[src/rtl/vmac_sequencer.sv]
// Job-batch sequencer for a vector MAC: fetches a/b/c operand words per job from
// a word-addressed memory, waits for the MAC pipeline, and writes the result back.
module vmac_sequencer #(
    parameter int VLEN    = 48,
    parameter int ADDR_W  = 8,
    parameter int MAC_LAT = 1
) (
    input  logic              clk,
    input  logic              reset,
    input  logic              start,
    input  logic [ADDR_W-1:0] base_addr,
    input  logic [ADDR_W-1:0] num_jobs,
    output logic              busy,
    output logic              done,
    output logic              mem_en,
    output logic              mem_we,
    output logic [ADDR_W-1:0] mem_addr,
    output logic [VLEN-1:0]   mem_wdata,
    input  logic [VLEN-1:0]   mem_rdata,
    output logic [VLEN-1:0]   a_vec,
    output logic [VLEN-1:0]   b_vec,
    output logic [VLEN-1:0]   c_vec,
    input  logic [VLEN-1:0]   mac_out
);

    localparam int CNT_W = 4;

    typedef enum logic [2:0] {
        S_IDLE, S_RD_A, S_RD_B, S_RD_C, S_CAPT, S_WAIT, S_WR, S_DONE
    } state_t;

    state_t              state_q, state_d;
    logic [ADDR_W-1:0]   base_q, base_d;
    logic [ADDR_W-1:0]   num_q, num_d;
    logic [ADDR_W-1:0]   k_q, k_d;
    logic [CNT_W-1:0]    cnt_q, cnt_d;
    logic [VLEN-1:0]     a_q, a_d, b_q, b_d, c_q, c_d;
    logic [ADDR_W-1:0]   job_addr;
    logic [ADDR_W-1:0]   last_k;

    // Job word J = base + 4k; the sum wraps naturally at ADDR_W bits.
    assign job_addr = base_q + {k_q[ADDR_W-3:0], 2'b00};
    assign last_k   = num_q - ADDR_W'(1);

    assign a_vec = a_q;
    assign b_vec = b_q;
    assign c_vec = c_q;

    always_ff @(posedge clk) begin
        if (reset) begin
            state_q <= S_IDLE;
            base_q  <= '0;
            num_q   <= '0;
            k_q     <= '0;
            cnt_q   <= '0;
            a_q     <= '0;
            b_q     <= '0;
            c_q     <= '0;
        end else begin
            state_q <= state_d;
            base_q  <= base_d;
            num_q   <= num_d;
            k_q     <= k_d;
            cnt_q   <= cnt_d;
            a_q     <= a_d;
            b_q     <= b_d;
            c_q     <= c_d;
        end
    end

    always_comb begin
        state_d   = state_q;
        base_d    = base_q;
        num_d     = num_q;
        k_d       = k_q;
        cnt_d     = cnt_q;
        a_d       = a_q;
        b_d       = b_q;
        c_d       = c_q;
        busy      = (state_q != S_IDLE);
        done      = 1'b0;
        mem_en    = 1'b0;
        mem_we    = 1'b0;
        mem_addr  = '0;
        mem_wdata = '0;
        case (state_q)
            S_IDLE: begin
                if (start) begin
                    base_d  = base_addr;
                    num_d   = num_jobs;
                    k_d     = '0;
                    state_d = (num_jobs == '0) ? S_DONE : S_RD_A;
                end
            end
            S_RD_A: begin
                mem_en   = 1'b1;
                mem_addr = job_addr;
                state_d  = S_RD_B;
            end
            // Read data lags the address by one cycle, so each state captures
            // the word requested by the previous one.
            S_RD_B: begin
                mem_en   = 1'b1;
                mem_addr = job_addr + ADDR_W'(1);
                a_d      = mem_rdata;
                state_d  = S_RD_C;
            end
            S_RD_C: begin
                mem_en   = 1'b1;
                mem_addr = job_addr + ADDR_W'(2);
                b_d      = mem_rdata;
                state_d  = S_CAPT;
            end
            S_CAPT: begin
                c_d     = mem_rdata;
                cnt_d   = CNT_W'(MAC_LAT);
                state_d = S_WAIT;
            end
            S_WAIT: begin
                cnt_d = cnt_q - CNT_W'(1);
                if (cnt_q == CNT_W'(1)) begin
                    state_d = S_WR;
                end
            end
            S_WR: begin
                mem_en    = 1'b1;
                mem_we    = 1'b1;
                mem_addr  = job_addr + ADDR_W'(3);
                mem_wdata = mac_out;
                if (k_q == last_k) begin
                    state_d = S_DONE;
                end else begin
                    k_d     = k_q + ADDR_W'(1);
                    state_d = S_RD_A;
                end
            end
            S_DONE: begin
                done    = 1'b1;
                state_d = S_IDLE;
            end
            default: state_d = S_IDLE;
        endcase
    end

endmodule
[config.mk]
export PLATFORM = ihp-sg13g2
export DESIGN_NAME = vmac_sequencer
export DESIGN_NICKNAME = d
export VERILOG_FILES = /design/src/rtl/vmac_sequencer.sv
export SDC_FILE = /design/constraint.sdc
export NUM_CORES = 1
export LEC_CHECK = 0
export BUFFER_PORTS_ARGS = -buffer_cell sg13g2_buf_2
export CORE_ASPECT_RATIO = 0.5
export CORE_MARGIN = 24
export CORE_UTILIZATION = 25
export DETAILED_ROUTE_END_ITERATION = 8
export HOLD_SLACK_MARGIN = 0.12
export PLACE_DENSITY = 0.46
export SYNTH_ARGS = -nofsm -noshare
export SYNTH_HDL_FRONTEND = slang
export SYNTH_SLANG_ARGS = --single-unit
[constraint.sdc]
create_clock -name clk -period 1.4 [get_ports clk]
set_clock_uncertainty 0.1 [all_clocks]
set_input_delay 0 -clock clk [delete_from_list [all_inputs] [get_ports clk]]
set_output_delay 0 -clock clk [all_outputs]
set_load 0.01 [all_outputs]
==> impl_metrics.prom, run 1 <==
# TYPE chip_impl_metric gauge
chip_impl_info{name="outcome",value="finished, violations left"} 1
chip_impl_info{name="failed_checks",value="fanout limit, setup timing"} 1
chip_impl_info{name="critPathLaunchType",value="flip-flop"} 1
chip_impl_metric{name="max_clock_freq",unit="MHz"} 586
chip_impl_metric{name="initial_utilization",unit="%"} 25.7
chip_impl_metric{name="drt_wl_total",unit="um"} 50900
chip_impl_metric{name="tns",unit="ns"} -3.93
chip_impl_info{name="startpoint",value="k_q[3]"} 1
chip_impl_metric{name="worst-r2r-setup-slack",unit="ns"} -0.18
chip_impl_metric{name="die_height",unit="um"} 227
chip_impl_metric{name="finalInstanceArea",unit="um^2"} 25900
chip_impl_metric{name="hold_ws",unit="ns"} 0.113
chip_impl_metric{name="post-route-worst-setup-slack",unit="ns"} -0.306
chip_impl_metric{name="clock_latency_at_the_later_pin_of_the_worst_skew_pair",unit="ns"} 0.29
chip_impl_metric{name="routed_wire_length_per_instance",unit="um"} 28.1
chip_impl_metric{name="place.gp.congestion",unit=""} 0.598
chip_impl_metric{name="grt_util_all_layers",unit="%"} 6.97
chip_impl_info{name="cts_root_buf",value="buf_16"} 1
chip_impl_metric{name="drt_iter0_drc",unit=""} 420
chip_impl_metric{name="grt_pass1_wl",unit="um"} 73700
chip_impl_metric{name="final_non_filler_cell_total",unit=""} 1812
chip_impl_metric{name="grt_max_degree",unit=""} 17
chip_impl_metric{name="detail-route-antenna-nets",unit=""} 0
chip_impl_metric{name="detailroute.wirelength.metal3",unit="um"} 17600
chip_impl_metric{name="tapCellCount",unit=""} 0
chip_impl_metric{name="post_drt_via_cell_ratio",unit=""} 5.16
chip_impl_metric{name="finalCoreUtilization",unit="%"} 41.8
chip_impl_metric{name="critical_path.max_fanout",unit=""} 4
chip_impl_metric{name="final.min_clock_period",unit="ns"} 1.71
chip_impl_metric{name="timing.max_cap.violations",unit=""} 0
chip_impl_info{name="layout.cells.most_common",value="buf_2"} 1
chip_impl_metric{name="cts-root-to-sink-buffers",unit=""} 3
chip_impl_metric{name="period_share",unit="%"} 122
chip_impl_metric{name="first_pass_iters",unit=""} 5
chip_impl_info{name="setup.worst_path.class",value="flip-flop to output pin"} 1
chip_impl_metric{name="synthesis_warning_total",unit=""} 1
chip_impl_info{name="synth_flop_cell",value="dfrbpq_1"} 1
chip_impl_metric{name="routed-via-count",unit=""} 9357
chip_impl_metric{name="coreArea",unit="um^2"} 62000
chip_impl_info{name="most-common-layout-cells",value="354 x buf_2, 334 x nand2_1, 175 x tiehi, 173 x a21oi_1, 162 x dfrbpq_1"} 1
chip_impl_metric{name="pre_cts_slack",unit="ns"} -0.0942
chip_impl_metric{name="synthesis.area_per_instance",unit="um^2"} 15.5
chip_impl_metric{name="grt_overflow_total",unit=""} 0
chip_impl_metric{name="layout-drive-gt1-share",unit="%"} 27.2
chip_impl_metric{name="dp_cells",unit=""} 1598
chip_impl_info{name="worstSetupEndpointType",value="output pin"} 1
chip_impl_metric{name="power_density",unit="nW/um^2"} 648
chip_impl_metric{name="hold_viol",unit=""} 0
chip_impl_metric{name="number_of_antenna_violations_at_the_first_check_in_global_routing",unit=""} 0
chip_impl_info{name="r2r-start",value="state_q[0]"} 1
chip_impl_metric{name="relSlewSlack",unit="%"} 90.9
chip_impl_metric{name="max_fanout_violation_count",unit=""} 1
chip_impl_metric{name="ctsHtreeMaxLevel",unit=""} 5
chip_impl_metric{name="syn_to_final_growth",unit="%"} 62.8
chip_impl_metric{name="die_width",unit="um"} 405
chip_impl_metric{name="first_global_vias",unit=""} 9508
chip_impl_metric{name="cts.clk_slew.worst_paths",unit="ns"} 0.02
chip_impl_metric{name="power_leakage",unit="nW"} 2450
chip_impl_metric{name="io_buffer_count",unit=""} 318
chip_impl_metric{name="antenna_cells_inserted",unit=""} 0
chip_impl_metric{name="worstPathArrival",unit="ns"} 1.61
chip_impl_info{name="grt_setup_unrepaired",value="true"} 1
chip_impl_metric{name="worstMarginPinSlew",unit="ns"} 0.227
chip_impl_metric{name="yosysSeqAreaShare",unit="%"} 53.8
chip_impl_metric{name="numCtsBuffers",unit=""} 49
chip_impl_metric{name="synth_cell_types",unit=""} 33
chip_impl_metric{name="tritoncts_num_sinks",unit=""} 175
chip_impl_metric{name="r2r_cells",unit=""} 11
chip_impl_metric{name="placed_standard_cell_area",unit="um^2"} 20700
chip_impl_metric{name="finalSetupViolCount",unit=""} 58
chip_impl_metric{name="mappedNetlistArea",unit="um^2"} 15900
chip_impl_metric{name="number_of_instances_in_the_synthesized_netlist",unit=""} 1028
chip_impl_info{name="worstSetupEndpoint",value="mem_addr[7]"} 1
chip_impl_metric{name="floorplan.die_area",unit="um^2"} 91800
chip_impl_info{name="hold_path_class",value="input pin to output pin"} 1
chip_impl_metric{name="synth.ff_latch_count",unit=""} 175
chip_impl_metric{name="vdd_drop_max",unit="mV"} 13.6
chip_impl_metric{name="fp-row-count",unit=""} 46
chip_impl_info{name="rr_endpoint",value="k_q[3]"} 1
chip_impl_metric{name="detailedPlacementHpwl",unit="um"} 39500
chip_impl_metric{name="total_power",unit="mW"} 16.8
chip_impl_metric{name="drc",unit=""} 0
chip_impl_metric{name="timing.critical_path.required",unit="ns"} 1.30
chip_impl_metric{name="detail_route.wirelength.metal2",unit="um"} 32400
chip_impl_metric{name="boundaryPins",unit=""} 319
chip_impl_info{name="cts_tree",value="done"} 1
chip_impl_metric{name="fin_nets",unit=""} 1914
chip_impl_metric{name="wl_metal4",unit="um"} 952
chip_impl_metric{name="drv_slew",unit=""} 0
==> logic make-up after synthesis <==
group,after synthesis,synth area share (%)
AOI/OAI and AO/OA,238,14.1
xor gates and xnor gates,18,1.64
buffers and inverters,106,5.93
DFF,175,53.8
muxes,3,0.342
other,1,0.0455
and+or+nand+nor,487,24.1
==> metal layers <==
metal   global-route usage (%)  part of all wire, %
Metal5                       0                    0
Metal4                  0.0693                  1.9
Metal3                    8.78                   35
Metal2                    20.3                   64
==> state kept, by name, summed over array words and instances, names as in the netlist <==
signal,count
a_vec,48
b_vec,48
c_vec,48
base_q,8
k_q,8
num_q,8
cnt_q,4
state_q,3
==> cell usage after synthesis, types with 7 or more instances <==
cell / instances / share of area, %
o21ai_1: 31 / 1.8
nor2b_1: 9 / 0.51
a21oi_1: 183 / 10
and2_1: 54 / 3.1
nand2_1: 340 / 15
a221oi_1: 11 / 1.0
nor2_1: 22 / 1.0
nand3_1: 11 / 0.63
xnor2_1: 13 / 1.2
nor3_1: 15 / 0.85
buf_2: 19 / 1.1
dfrbpq_1: 175 / 54
buf_8: 7 / 1.0
buf_4: 8 / 0.73
a22oi_1: 8 / 0.54
buf_1: 53 / 2.4
inv_1: 17 / 0.58
==> how the worst min path moves through the flow <==
| stage | slack, ns | cells past startpoint | endpoint | start |
|---|---|---|---|---|
| floorplan | -0.03 | 1 | mem_wdata[0] | mac_out[0] |
| global placement | 0.08 | 3 | base_q[7] | base_addr[7] |
| detailed placement | 0.08 | 3 | base_q[4] | base_addr[4] |
| CTS | 0.12 | 3 | mem_wdata[6] | mac_out[6] |
| global route | 0.13 | 3 | mem_wdata[2] | mac_out[2] |
| finish | 0.11 | 3 | mem_wdata[6] | mac_out[6] |
==> report_power, final <==
part	switching, mW	internal [mW]
combinational	1.19	1.11
sequential	0.162	7.31
clock	1.96	5.10
total	3.31	13.5
==> critical path: stages (launching register included) <==
cell and delay, ns:
dfrbpq_2 0.20, xnor2_1 0.15, and4_1 0.18, o21ai_1 0.12, a221oi_1 0.19, o21ai_1 0.08, a221oi_1 0.19, a21oi_1 0.09
buf_2 0.11
==> what timing repair did <==
item / CTS / global route
endpoints found under the hold margin: 211 / 0
gates resized for setup: 67 / 48
setup endpoints to repair: 67 / 86
hold buffers: 111 / 0
setup buffers: 28 / 15
cloned: 0 / 0
pin swaps: 64 / 31
==> area by class of cell <==
class,instances,area [um^2]
fill,3849,36100
sequential,175,8600
timing repair buffer,633,7140
multi-input combinational,746,6520
clock buffer,49,2220
tie,175,1270
inverter,19,118
clock inverter,15,81.6
Note: power is estimated with default switching activity, not from simulation.
==> inputs of run 2 (changes only) <==
- SETUP_SLACK_MARGIN: default -> 0.3
==> run 2 against run 1 <==
The flow still finishes with violations (fanout limit, setup timing). Non-clock buffer count grew 5. Wire length rose by 2.2%. Flip-flop and latch count did not move. Sequential share of layout area is 3.1 points lower. Cell count grew 0.28%. Clock power grew 1%. Total power grew 5.4%. Critical path type unchanged. Largest cell class is now non-clock buffers.
==> impl_metrics.prom, run 2 (synthesis results as in run 1) <==
# TYPE chip_impl_metric gauge
chip_impl_info{name="outcome",value="finished, violations left"} 1
chip_impl_info{name="failed_checks",value="fanout limit, setup timing"} 1
chip_impl_info{name="worst_path_most_repeated_cell",value="buf_2"} 1
chip_impl_metric{name="detailedPlacementHpwl",unit="um"} 39400
chip_impl_metric{name="initial_utilization",unit="%"} 25.7
chip_impl_metric{name="place.gp.congestion",unit=""} 0.523
chip_impl_metric{name="ctsHtreeMaxLevel",unit=""} 5
chip_impl_metric{name="seqPwrFrac",unit="%"} 42.2
chip_impl_metric{name="drt_wl_total",unit="um"} 52000
chip_impl_metric{name="final.min_clock_period",unit="ns"} 1.63
chip_impl_metric{name="boundaryPins",unit=""} 319
chip_impl_metric{name="antenna_cells_inserted",unit=""} 0
chip_impl_metric{name="max_fanout_violation_count",unit=""} 1
chip_impl_metric{name="first_global_vias",unit=""} 9651
chip_impl_metric{name="clock_latency_at_the_later_pin_of_the_worst_skew_pair",unit="ns"} 0.29
chip_impl_metric{name="detail-route-antenna-nets",unit=""} 0
chip_impl_info{name="startpoint",value="state_q[0]"} 1
chip_impl_info{name="crit_path_top_delay_cell",value="dfrbpq_2"} 1
chip_impl_metric{name="post_drt_via_cell_ratio",unit=""} 5.16
chip_impl_metric{name="relSlewSlack",unit="%"} 90.9
chip_impl_metric{name="max_clock_freq",unit="MHz"} 615
chip_impl_metric{name="syn_to_final_growth",unit="%"} 79.3
chip_impl_metric{name="period_share",unit="%"} 116
chip_impl_info{name="most-common-layout-cells",value="340 x buf_2, 197 x nand2_1, 175 x tiehi, 165 x dfrbpq_1, 143 x nand2_2"} 1
chip_impl_metric{name="post-route-worst-setup-slack",unit="ns"} -0.227
chip_impl_metric{name="cts.clk_slew.worst_paths",unit="ns"} 0.02
chip_impl_info{name="worstSetupEndpointType",value="output pin"} 1
chip_impl_info{name="cts_root_buf",value="buf_16"} 1
chip_impl_metric{name="tritoncts_num_sinks",unit=""} 175
chip_impl_metric{name="fin_nets",unit=""} 1919
chip_impl_metric{name="hold_viol",unit=""} 0
chip_impl_metric{name="floorplan.die_area",unit="um^2"} 91800
chip_impl_metric{name="grt_overflow_total",unit=""} 0
chip_impl_metric{name="grt_pass1_wl",unit="um"} 74400
chip_impl_metric{name="number_of_antenna_violations_at_the_first_check_in_global_routing",unit=""} 0
chip_impl_metric{name="drv_slew",unit=""} 0
chip_impl_metric{name="numCtsBuffers",unit=""} 49
chip_impl_info{name="timing.critical_path.cells",value="nand3b_1 > buf_2 > nor2_2 > o21ai_1 > buf_1 > o21ai_1 > buf_2 > nand3_1 > a21oi_1 > buf_2"} 1
chip_impl_metric{name="io_buffer_count",unit=""} 318
chip_impl_metric{name="vdd_drop_max",unit="mV"} 21.3
chip_impl_metric{name="power_share_of_the_clock_group",unit="%"} 40.2
chip_impl_metric{name="p_switching",unit="mW"} 3.61
chip_impl_metric{name="share_comb_of_total_power",unit="%"} 17.6
chip_impl_metric{name="switching_power_as_a_share_of_total_power",unit="%"} 20.4
chip_impl_metric{name="worstMarginPinSlew",unit="ns"} 0.227
chip_impl_metric{name="finalSetupViolCount",unit=""} 65
chip_impl_metric{name="worstPathArrival",unit="ns"} 1.53
chip_impl_metric{name="routed-via-count",unit=""} 9384
chip_impl_metric{name="tns",unit="ns"} -8.15
chip_impl_info{name="critPathLaunchType",value="flip-flop"} 1
chip_impl_metric{name="die_height",unit="um"} 227
chip_impl_metric{name="power_density",unit="nW/um^2"} 621
chip_impl_metric{name="grt_util_all_layers",unit="%"} 7.05
chip_impl_metric{name="die_width",unit="um"} 405
chip_impl_metric{name="layout-drive-gt1-share",unit="%"} 41.9
chip_impl_metric{name="grt_max_degree",unit=""} 17
chip_impl_metric{name="cts-root-to-sink-buffers",unit=""} 3
chip_impl_metric{name="timing.max_cap.violations",unit=""} 0
chip_impl_info{name="hold_path_class",value="input pin to flip-flop"} 1
chip_impl_info{name="cts_tree",value="done"} 1
chip_impl_metric{name="first_pass_iters",unit=""} 6
chip_impl_info{name="grt_setup_unrepaired",value="true"} 1
chip_impl_metric{name="fp-row-count",unit=""} 46
chip_impl_metric{name="hold_ws",unit="ns"} 0.165
chip_impl_info{name="setup.worst_path.class",value="flip-flop to output pin"} 1
chip_impl_metric{name="internal_power",unit="mW"} 14.1
chip_impl_metric{name="critical_path.max_fanout",unit=""} 4
chip_impl_metric{name="timing.critical_path.required",unit="ns"} 1.30
chip_impl_metric{name="coreArea",unit="um^2"} 62000
chip_impl_metric{name="total_power",unit="mW"} 17.7
chip_impl_metric{name="slowest_delay",unit="ns"} 0.18
chip_impl_metric{name="power_leakage",unit="nW"} 2350
chip_impl_metric{name="drc",unit=""} 0
chip_impl_info{name="layout.cells.most_common",value="buf_2"} 1
chip_impl_metric{name="tapCellCount",unit=""} 0
chip_impl_metric{name="drt_iter0_drc",unit=""} 471
chip_impl_info{name="r2r-start",value="state_q[0]"} 1
chip_impl_info{name="timing.hold.worst.start",value="base_addr[1]"} 1
chip_impl_metric{name="routed_wire_length_per_instance",unit="um"} 28.6
-- run 2: cell count changes in the layout (fill, tap and decap cells not counted), moves of 7 or more --
cell,before,now
buf_8,22,40
a21oi_1,173,75
a21oi_2,10,108
nand2_2,6,143
nand2_1,334,197
buf_1,123,94
buf_2,354,340
buf_16,61,94
buf_4,11,4
-- run 2: per-stage QoR --
| step | cells | worst slack, ns | util (%) | cell area, um^2 |
|---|---|---|---|---|
| 2_1_floorplan | 1202 | -0.00214 | - | 17300 |
| 3_3_place_gp | 1585 | -0.0456 | 33.4 | 20700 |
| 3_5_place_dp | 1585 | -0.0557 | 33.4 | 20700 |
| 4_1_cts | 1795 | -0.264 | 42.5 | 26400 |
| 5_1_grt | 1817 | -0.368 | 46.1 | 28600 |
| 6_report | 1817 | -0.227 | 46.1 | 28600 |
-- run 2: final timing paths --
path / to / slack (ns) / depth (start not counted)
hold reg to reg: c_vec[3] / 0.19 / 2
setup / recovery: mem_addr[7] / -0.23 / 10
hold / removal: base_q[1] / 0.16 / 4
setup reg to reg: k_q[0] / -0.19 / 10
-- run 2: area by class of cell --
cell class              instances  area (um^2)
clock inverters                15         81.6
tie cells                     175         1270
multi-input cells             746         7590
clock buffers                  49         2220
flip-flops and latches        175         8590
fillers                      3663        33400
repair buffers                638         8690
inverters                      19          125
-- run 2: power by group through the flow --
stage	combinational, mW	sequential [mW]	clock [mW]
6_report	3.13	7.48	7.13
5_1_grt	3.38	7.51	7.42
4_1_cts	2.49	7.48	7.20
3_5_place_dp	1.91	7.51	0
3_3_place_gp	1.90	7.51	0
2_1_floorplan	0.942	7.51	0
-- run 2: critical path: cells and delay by family (launching register included) --
kind                   cells  cell delay, ns
flip-flops                 1            0.18
AO/OA/AOI/OAI              3            0.31
AND/OR/NAND/NOR            3            0.28
buffers and inverters      4            0.47
-- run 2: repair_timing --
action,in CTS,in global routing
resized for setup,186,281
pin swaps,46,136
endpoints found under the hold margin,220,0
setup buffers,31,22
cloned,0,0
endpoints found under the setup margin,232,228
hold buffers,115,0
-- run 2: metal layers --
| metal | part of all wire, % | global-route usage, % | vias up | wire [um] |
|---|---|---|---|---|
| Metal1 | - | - | 4930 | - |
| Metal2 | 66 | 21.2 | 4296 | 34400 |
| Metal3 | 32 | 8.39 | 154 | 16400 |
| Metal4 | 2.2 | 0.111 | 4 | 1160 |
| Metal5 | 0.023 | 0 | - | 12 |
==> inputs of run 3 (changes only) <==
- CTS_BUF_LIST: default -> sg13g2_buf_4 sg13g2_buf_8
==> run 3 against run 2 <==
The flow still finishes with violations (fanout limit, setup timing). Setup slack got worse by 0.015 ns. Non-clock buffer count rose by 36. Design area fell by 0.13%. Sequential share of layout area barely moved. Wire length rose by 1.9%. Fmax fell by 0.89%. Sequential power barely moved. Clock power fell by 42%. Critical path depth fell by 1. Largest power group unchanged.
==> impl_metrics.prom, run 3 (synthesis results as in run 1) <==
# TYPE chip_impl_metric gauge
chip_impl_metric{name="fp-row-count",unit=""} 46
chip_impl_metric{name="first_pass_iters",unit=""} 4
chip_impl_metric{name="max_clock_freq",unit="MHz"} 609
chip_impl_metric{name="cts-root-to-sink-buffers",unit=""} 3
chip_impl_metric{name="internal_power",unit="mW"} 11.8
chip_impl_metric{name="vdd_drop_max",unit="mV"} 12.1
chip_impl_info{name="critPathLaunchType",value="flip-flop"} 1
chip_impl_metric{name="grt_overflow_total",unit=""} 0
chip_impl_metric{name="tapCellCount",unit=""} 0
chip_impl_info{name="layout.cells.most_common",value="buf_2"} 1
chip_impl_metric{name="layout-drive-gt1-share",unit="%"} 48.6
chip_impl_metric{name="drt_wl_total",unit="um"} 53000
chip_impl_metric{name="switching_power_as_a_share_of_total_power",unit="%"} 21.9
chip_impl_metric{name="number_of_antenna_violations_at_the_first_check_in_global_routing",unit=""} 0
chip_impl_info{name="grt_setup_unrepaired",value="true"} 1
chip_impl_metric{name="tns",unit="ns"} -23.33
chip_impl_info{name="failed_checks",value="fanout limit, setup timing"} 1
chip_impl_metric{name="io_buffer_count",unit=""} 318
chip_impl_metric{name="power_leakage",unit="nW"} 2340
chip_impl_metric{name="period_share",unit="%"} 117
chip_impl_info{name="worst_path_most_repeated_cell",value="a221oi_1"} 1
chip_impl_metric{name="finalSetupViolCount",unit=""} 226
chip_impl_metric{name="tritoncts_num_sinks",unit=""} 175
chip_impl_metric{name="routed-via-count",unit=""} 9641
chip_impl_metric{name="clock_latency_at_the_later_pin_of_the_worst_skew_pair",unit="ns"} 0.31
chip_impl_metric{name="first_global_vias",unit=""} 9971
chip_impl_metric{name="initial_utilization",unit="%"} 25.7
chip_impl_metric{name="hold_viol",unit=""} 0
chip_impl_info{name="hold_path_class",value="input pin to output pin"} 1
chip_impl_metric{name="syn_to_final_growth",unit="%"} 79.0
chip_impl_metric{name="die_width",unit="um"} 405
chip_impl_metric{name="drt_iter0_drc",unit=""} 494
chip_impl_metric{name="cp.buffers_inverters",unit=""} 2
chip_impl_info{name="cts_tree",value="done"} 1
chip_impl_metric{name="fin_nets",unit=""} 1955
chip_impl_metric{name="power_density",unit="nW/um^2"} 529
chip_impl_metric{name="routed_wire_length_per_instance",unit="um"} 28.6
chip_impl_info{name="most-common-layout-cells",value="344 x buf_2, 220 x nand2_2, 175 x tiehi, 165 x dfrbpq_1, 158 x a21oi_2"} 1
chip_impl_info{name="worstSetupEndpointType",value="output pin"} 1
chip_impl_metric{name="post-route-worst-setup-slack",unit="ns"} -0.242
chip_impl_metric{name="boundaryPins",unit=""} 319
chip_impl_metric{name="grt_util_all_layers",unit="%"} 7.23
chip_impl_metric{name="detailedPlacementHpwl",unit="um"} 39400
chip_impl_metric{name="worstMarginPinSlew",unit="ns"} 0.269
chip_impl_metric{name="worstPathArrival",unit="ns"} 1.54
chip_impl_metric{name="cts.clk_slew.worst_paths",unit="ns"} 0.03
chip_impl_info{name="setup.worst_path.class",value="flip-flop to output pin"} 1
chip_impl_metric{name="antenna_cells_inserted",unit=""} 0
chip_impl_metric{name="post_drt_via_cell_ratio",unit=""} 5.20
chip_impl_metric{name="hold_ws",unit="ns"} 0.118
chip_impl_metric{name="final.min_clock_period",unit="ns"} 1.64
chip_impl_metric{name="drc",unit=""} 0
chip_impl_metric{name="timing.critical_path.required",unit="ns"} 1.30
chip_impl_metric{name="grt_pass1_wl",unit="um"} 76600
chip_impl_metric{name="ctsHtreeMaxLevel",unit=""} 5
chip_impl_metric{name="coreArea",unit="um^2"} 62000
chip_impl_metric{name="timing.max_cap.violations",unit=""} 0
chip_impl_metric{name="die_height",unit="um"} 227
chip_impl_metric{name="slowest_delay",unit="ns"} 0.21
chip_impl_info{name="timing.critical_path.cells",value="buf_8 > and2_2 > xnor2_1 > or3_1 > a221oi_1 > o21ai_1 > a221oi_1 > a21oi_1 > buf_2"} 1
chip_impl_info{name="cp_top_family",value="compound AO/OA/AOI/OAI gates"} 1
chip_impl_info{name="outcome",value="finished, violations left"} 1
chip_impl_info{name="crit_path_top_delay_cell",value="a221oi_1"} 1
chip_impl_info{name="cts_root_buf",value="buf_8"} 1
chip_impl_metric{name="p_switching",unit="mW"} 3.31
chip_impl_metric{name="share_comb_of_total_power",unit="%"} 22.8
chip_impl_metric{name="floorplan.die_area",unit="um^2"} 91800
chip_impl_metric{name="relSlewSlack",unit="%"} 89.3
chip_impl_metric{name="numCtsBuffers",unit=""} 49
chip_impl_metric{name="detail-route-antenna-nets",unit=""} 0
chip_impl_metric{name="place.gp.congestion",unit=""} 0.523
chip_impl_metric{name="seqPwrFrac",unit="%"} 49.6
chip_impl_metric{name="power_share_of_the_clock_group",unit="%"} 27.6
chip_impl_metric{name="max_fanout_violation_count",unit=""} 1
chip_impl_metric{name="critical_path.max_fanout",unit=""} 4
chip_impl_metric{name="drv_slew",unit=""} 0
chip_impl_metric{name="grt_max_degree",unit=""} 17
run 3: changes by cell type in the layout (fill, tap and decap cells not counted), sizes merged:
cell / change
buf: +31
dlygate4sd3: +5
run 3: final cells by class:
cell class,instances,area (um^2)
Multi-Input combinational cell,746,8140
Tie cell,175,1270
Inverter,19,122
Timing Repair Buffer,674,9180
Clock inverter,15,81.6
Clock buffer,49,1160
Fill cell,3699,33500
Sequential cell,175,8590
run 3: worst paths after layout:
| check | startpoint | slack (ns) | cells after the start | end |
|---|---|---|---|---|
| setup / recovery | k_q[0] | -0.24 | 9 | mem_addr[7] |
| hold reg to reg | a_vec[30] | 0.19 | 2 | a_vec[30] |
| hold / removal | mac_out[30] | 0.12 | 3 | mem_wdata[30] |
| setup reg to reg | state_q[0] | -0.22 | 11 | k_q[5] |
run 3: power by group through the flow:
stage               clock network [mW]  logic (mW)  registers (mW)
CTS                               4.24        2.99            7.46
finish                            4.17        3.44            7.48
global route                      4.47        3.69            7.51
detailed placement                   0        1.91            7.51
global placement                     0        1.90            7.51
floorplan                            0       0.942            7.51
run 3: repair_timing:
item | CTS | global route
hold buffers | 116 | 4
endpoints found under the hold margin | 219 | 4
setup buffers | 64 | 20
pin swaps | 216 | 139
setup endpoints to repair | 232 | 235
gates resized for setup | 421 | 201
run 3: stage by stage:
stage / setup WS [ns] / area [um^2] / total power [mW] / utilization, % / cells
global route: -0.390 / 28500 / 15.7 / 46.0 / 1853
detailed placement: -0.0557 / 20700 / 9.42 / 33.4 / 1585
finish: -0.242 / 28500 / 15.1 / 46.0 / 1853
CTS: -0.267 / 27100 / 14.7 / 43.6 / 1829
floorplan: -0.00214 / 17300 / 8.45 / - / 1202
global placement: -0.0456 / 20700 / 9.40 / 33.4 / 1585
run 3: worst reg2reg max path: cells and delay by family (launching register included):
| family | cells | stage delay [ns] |
|---|---|---|
| AO/OA/AOI/OAI | 3 | 0.35 |
| buffers and inverters | 6 | 0.53 |
| flip-flops | 1 | 0.19 |
| AND/OR/NAND/NOR | 2 | 0.30 |
run 3: per-layer routing:
layer | up-vias | wire length [um] | GRT usage [%]
Metal3 | 172 | 16900 | 8.62
Metal4 | 2 | 1070 | 0.102
Metal1 | 5004 | - | -
Metal5 | - | 25 | 0
Metal2 | 4463 | 35000 | 21.7
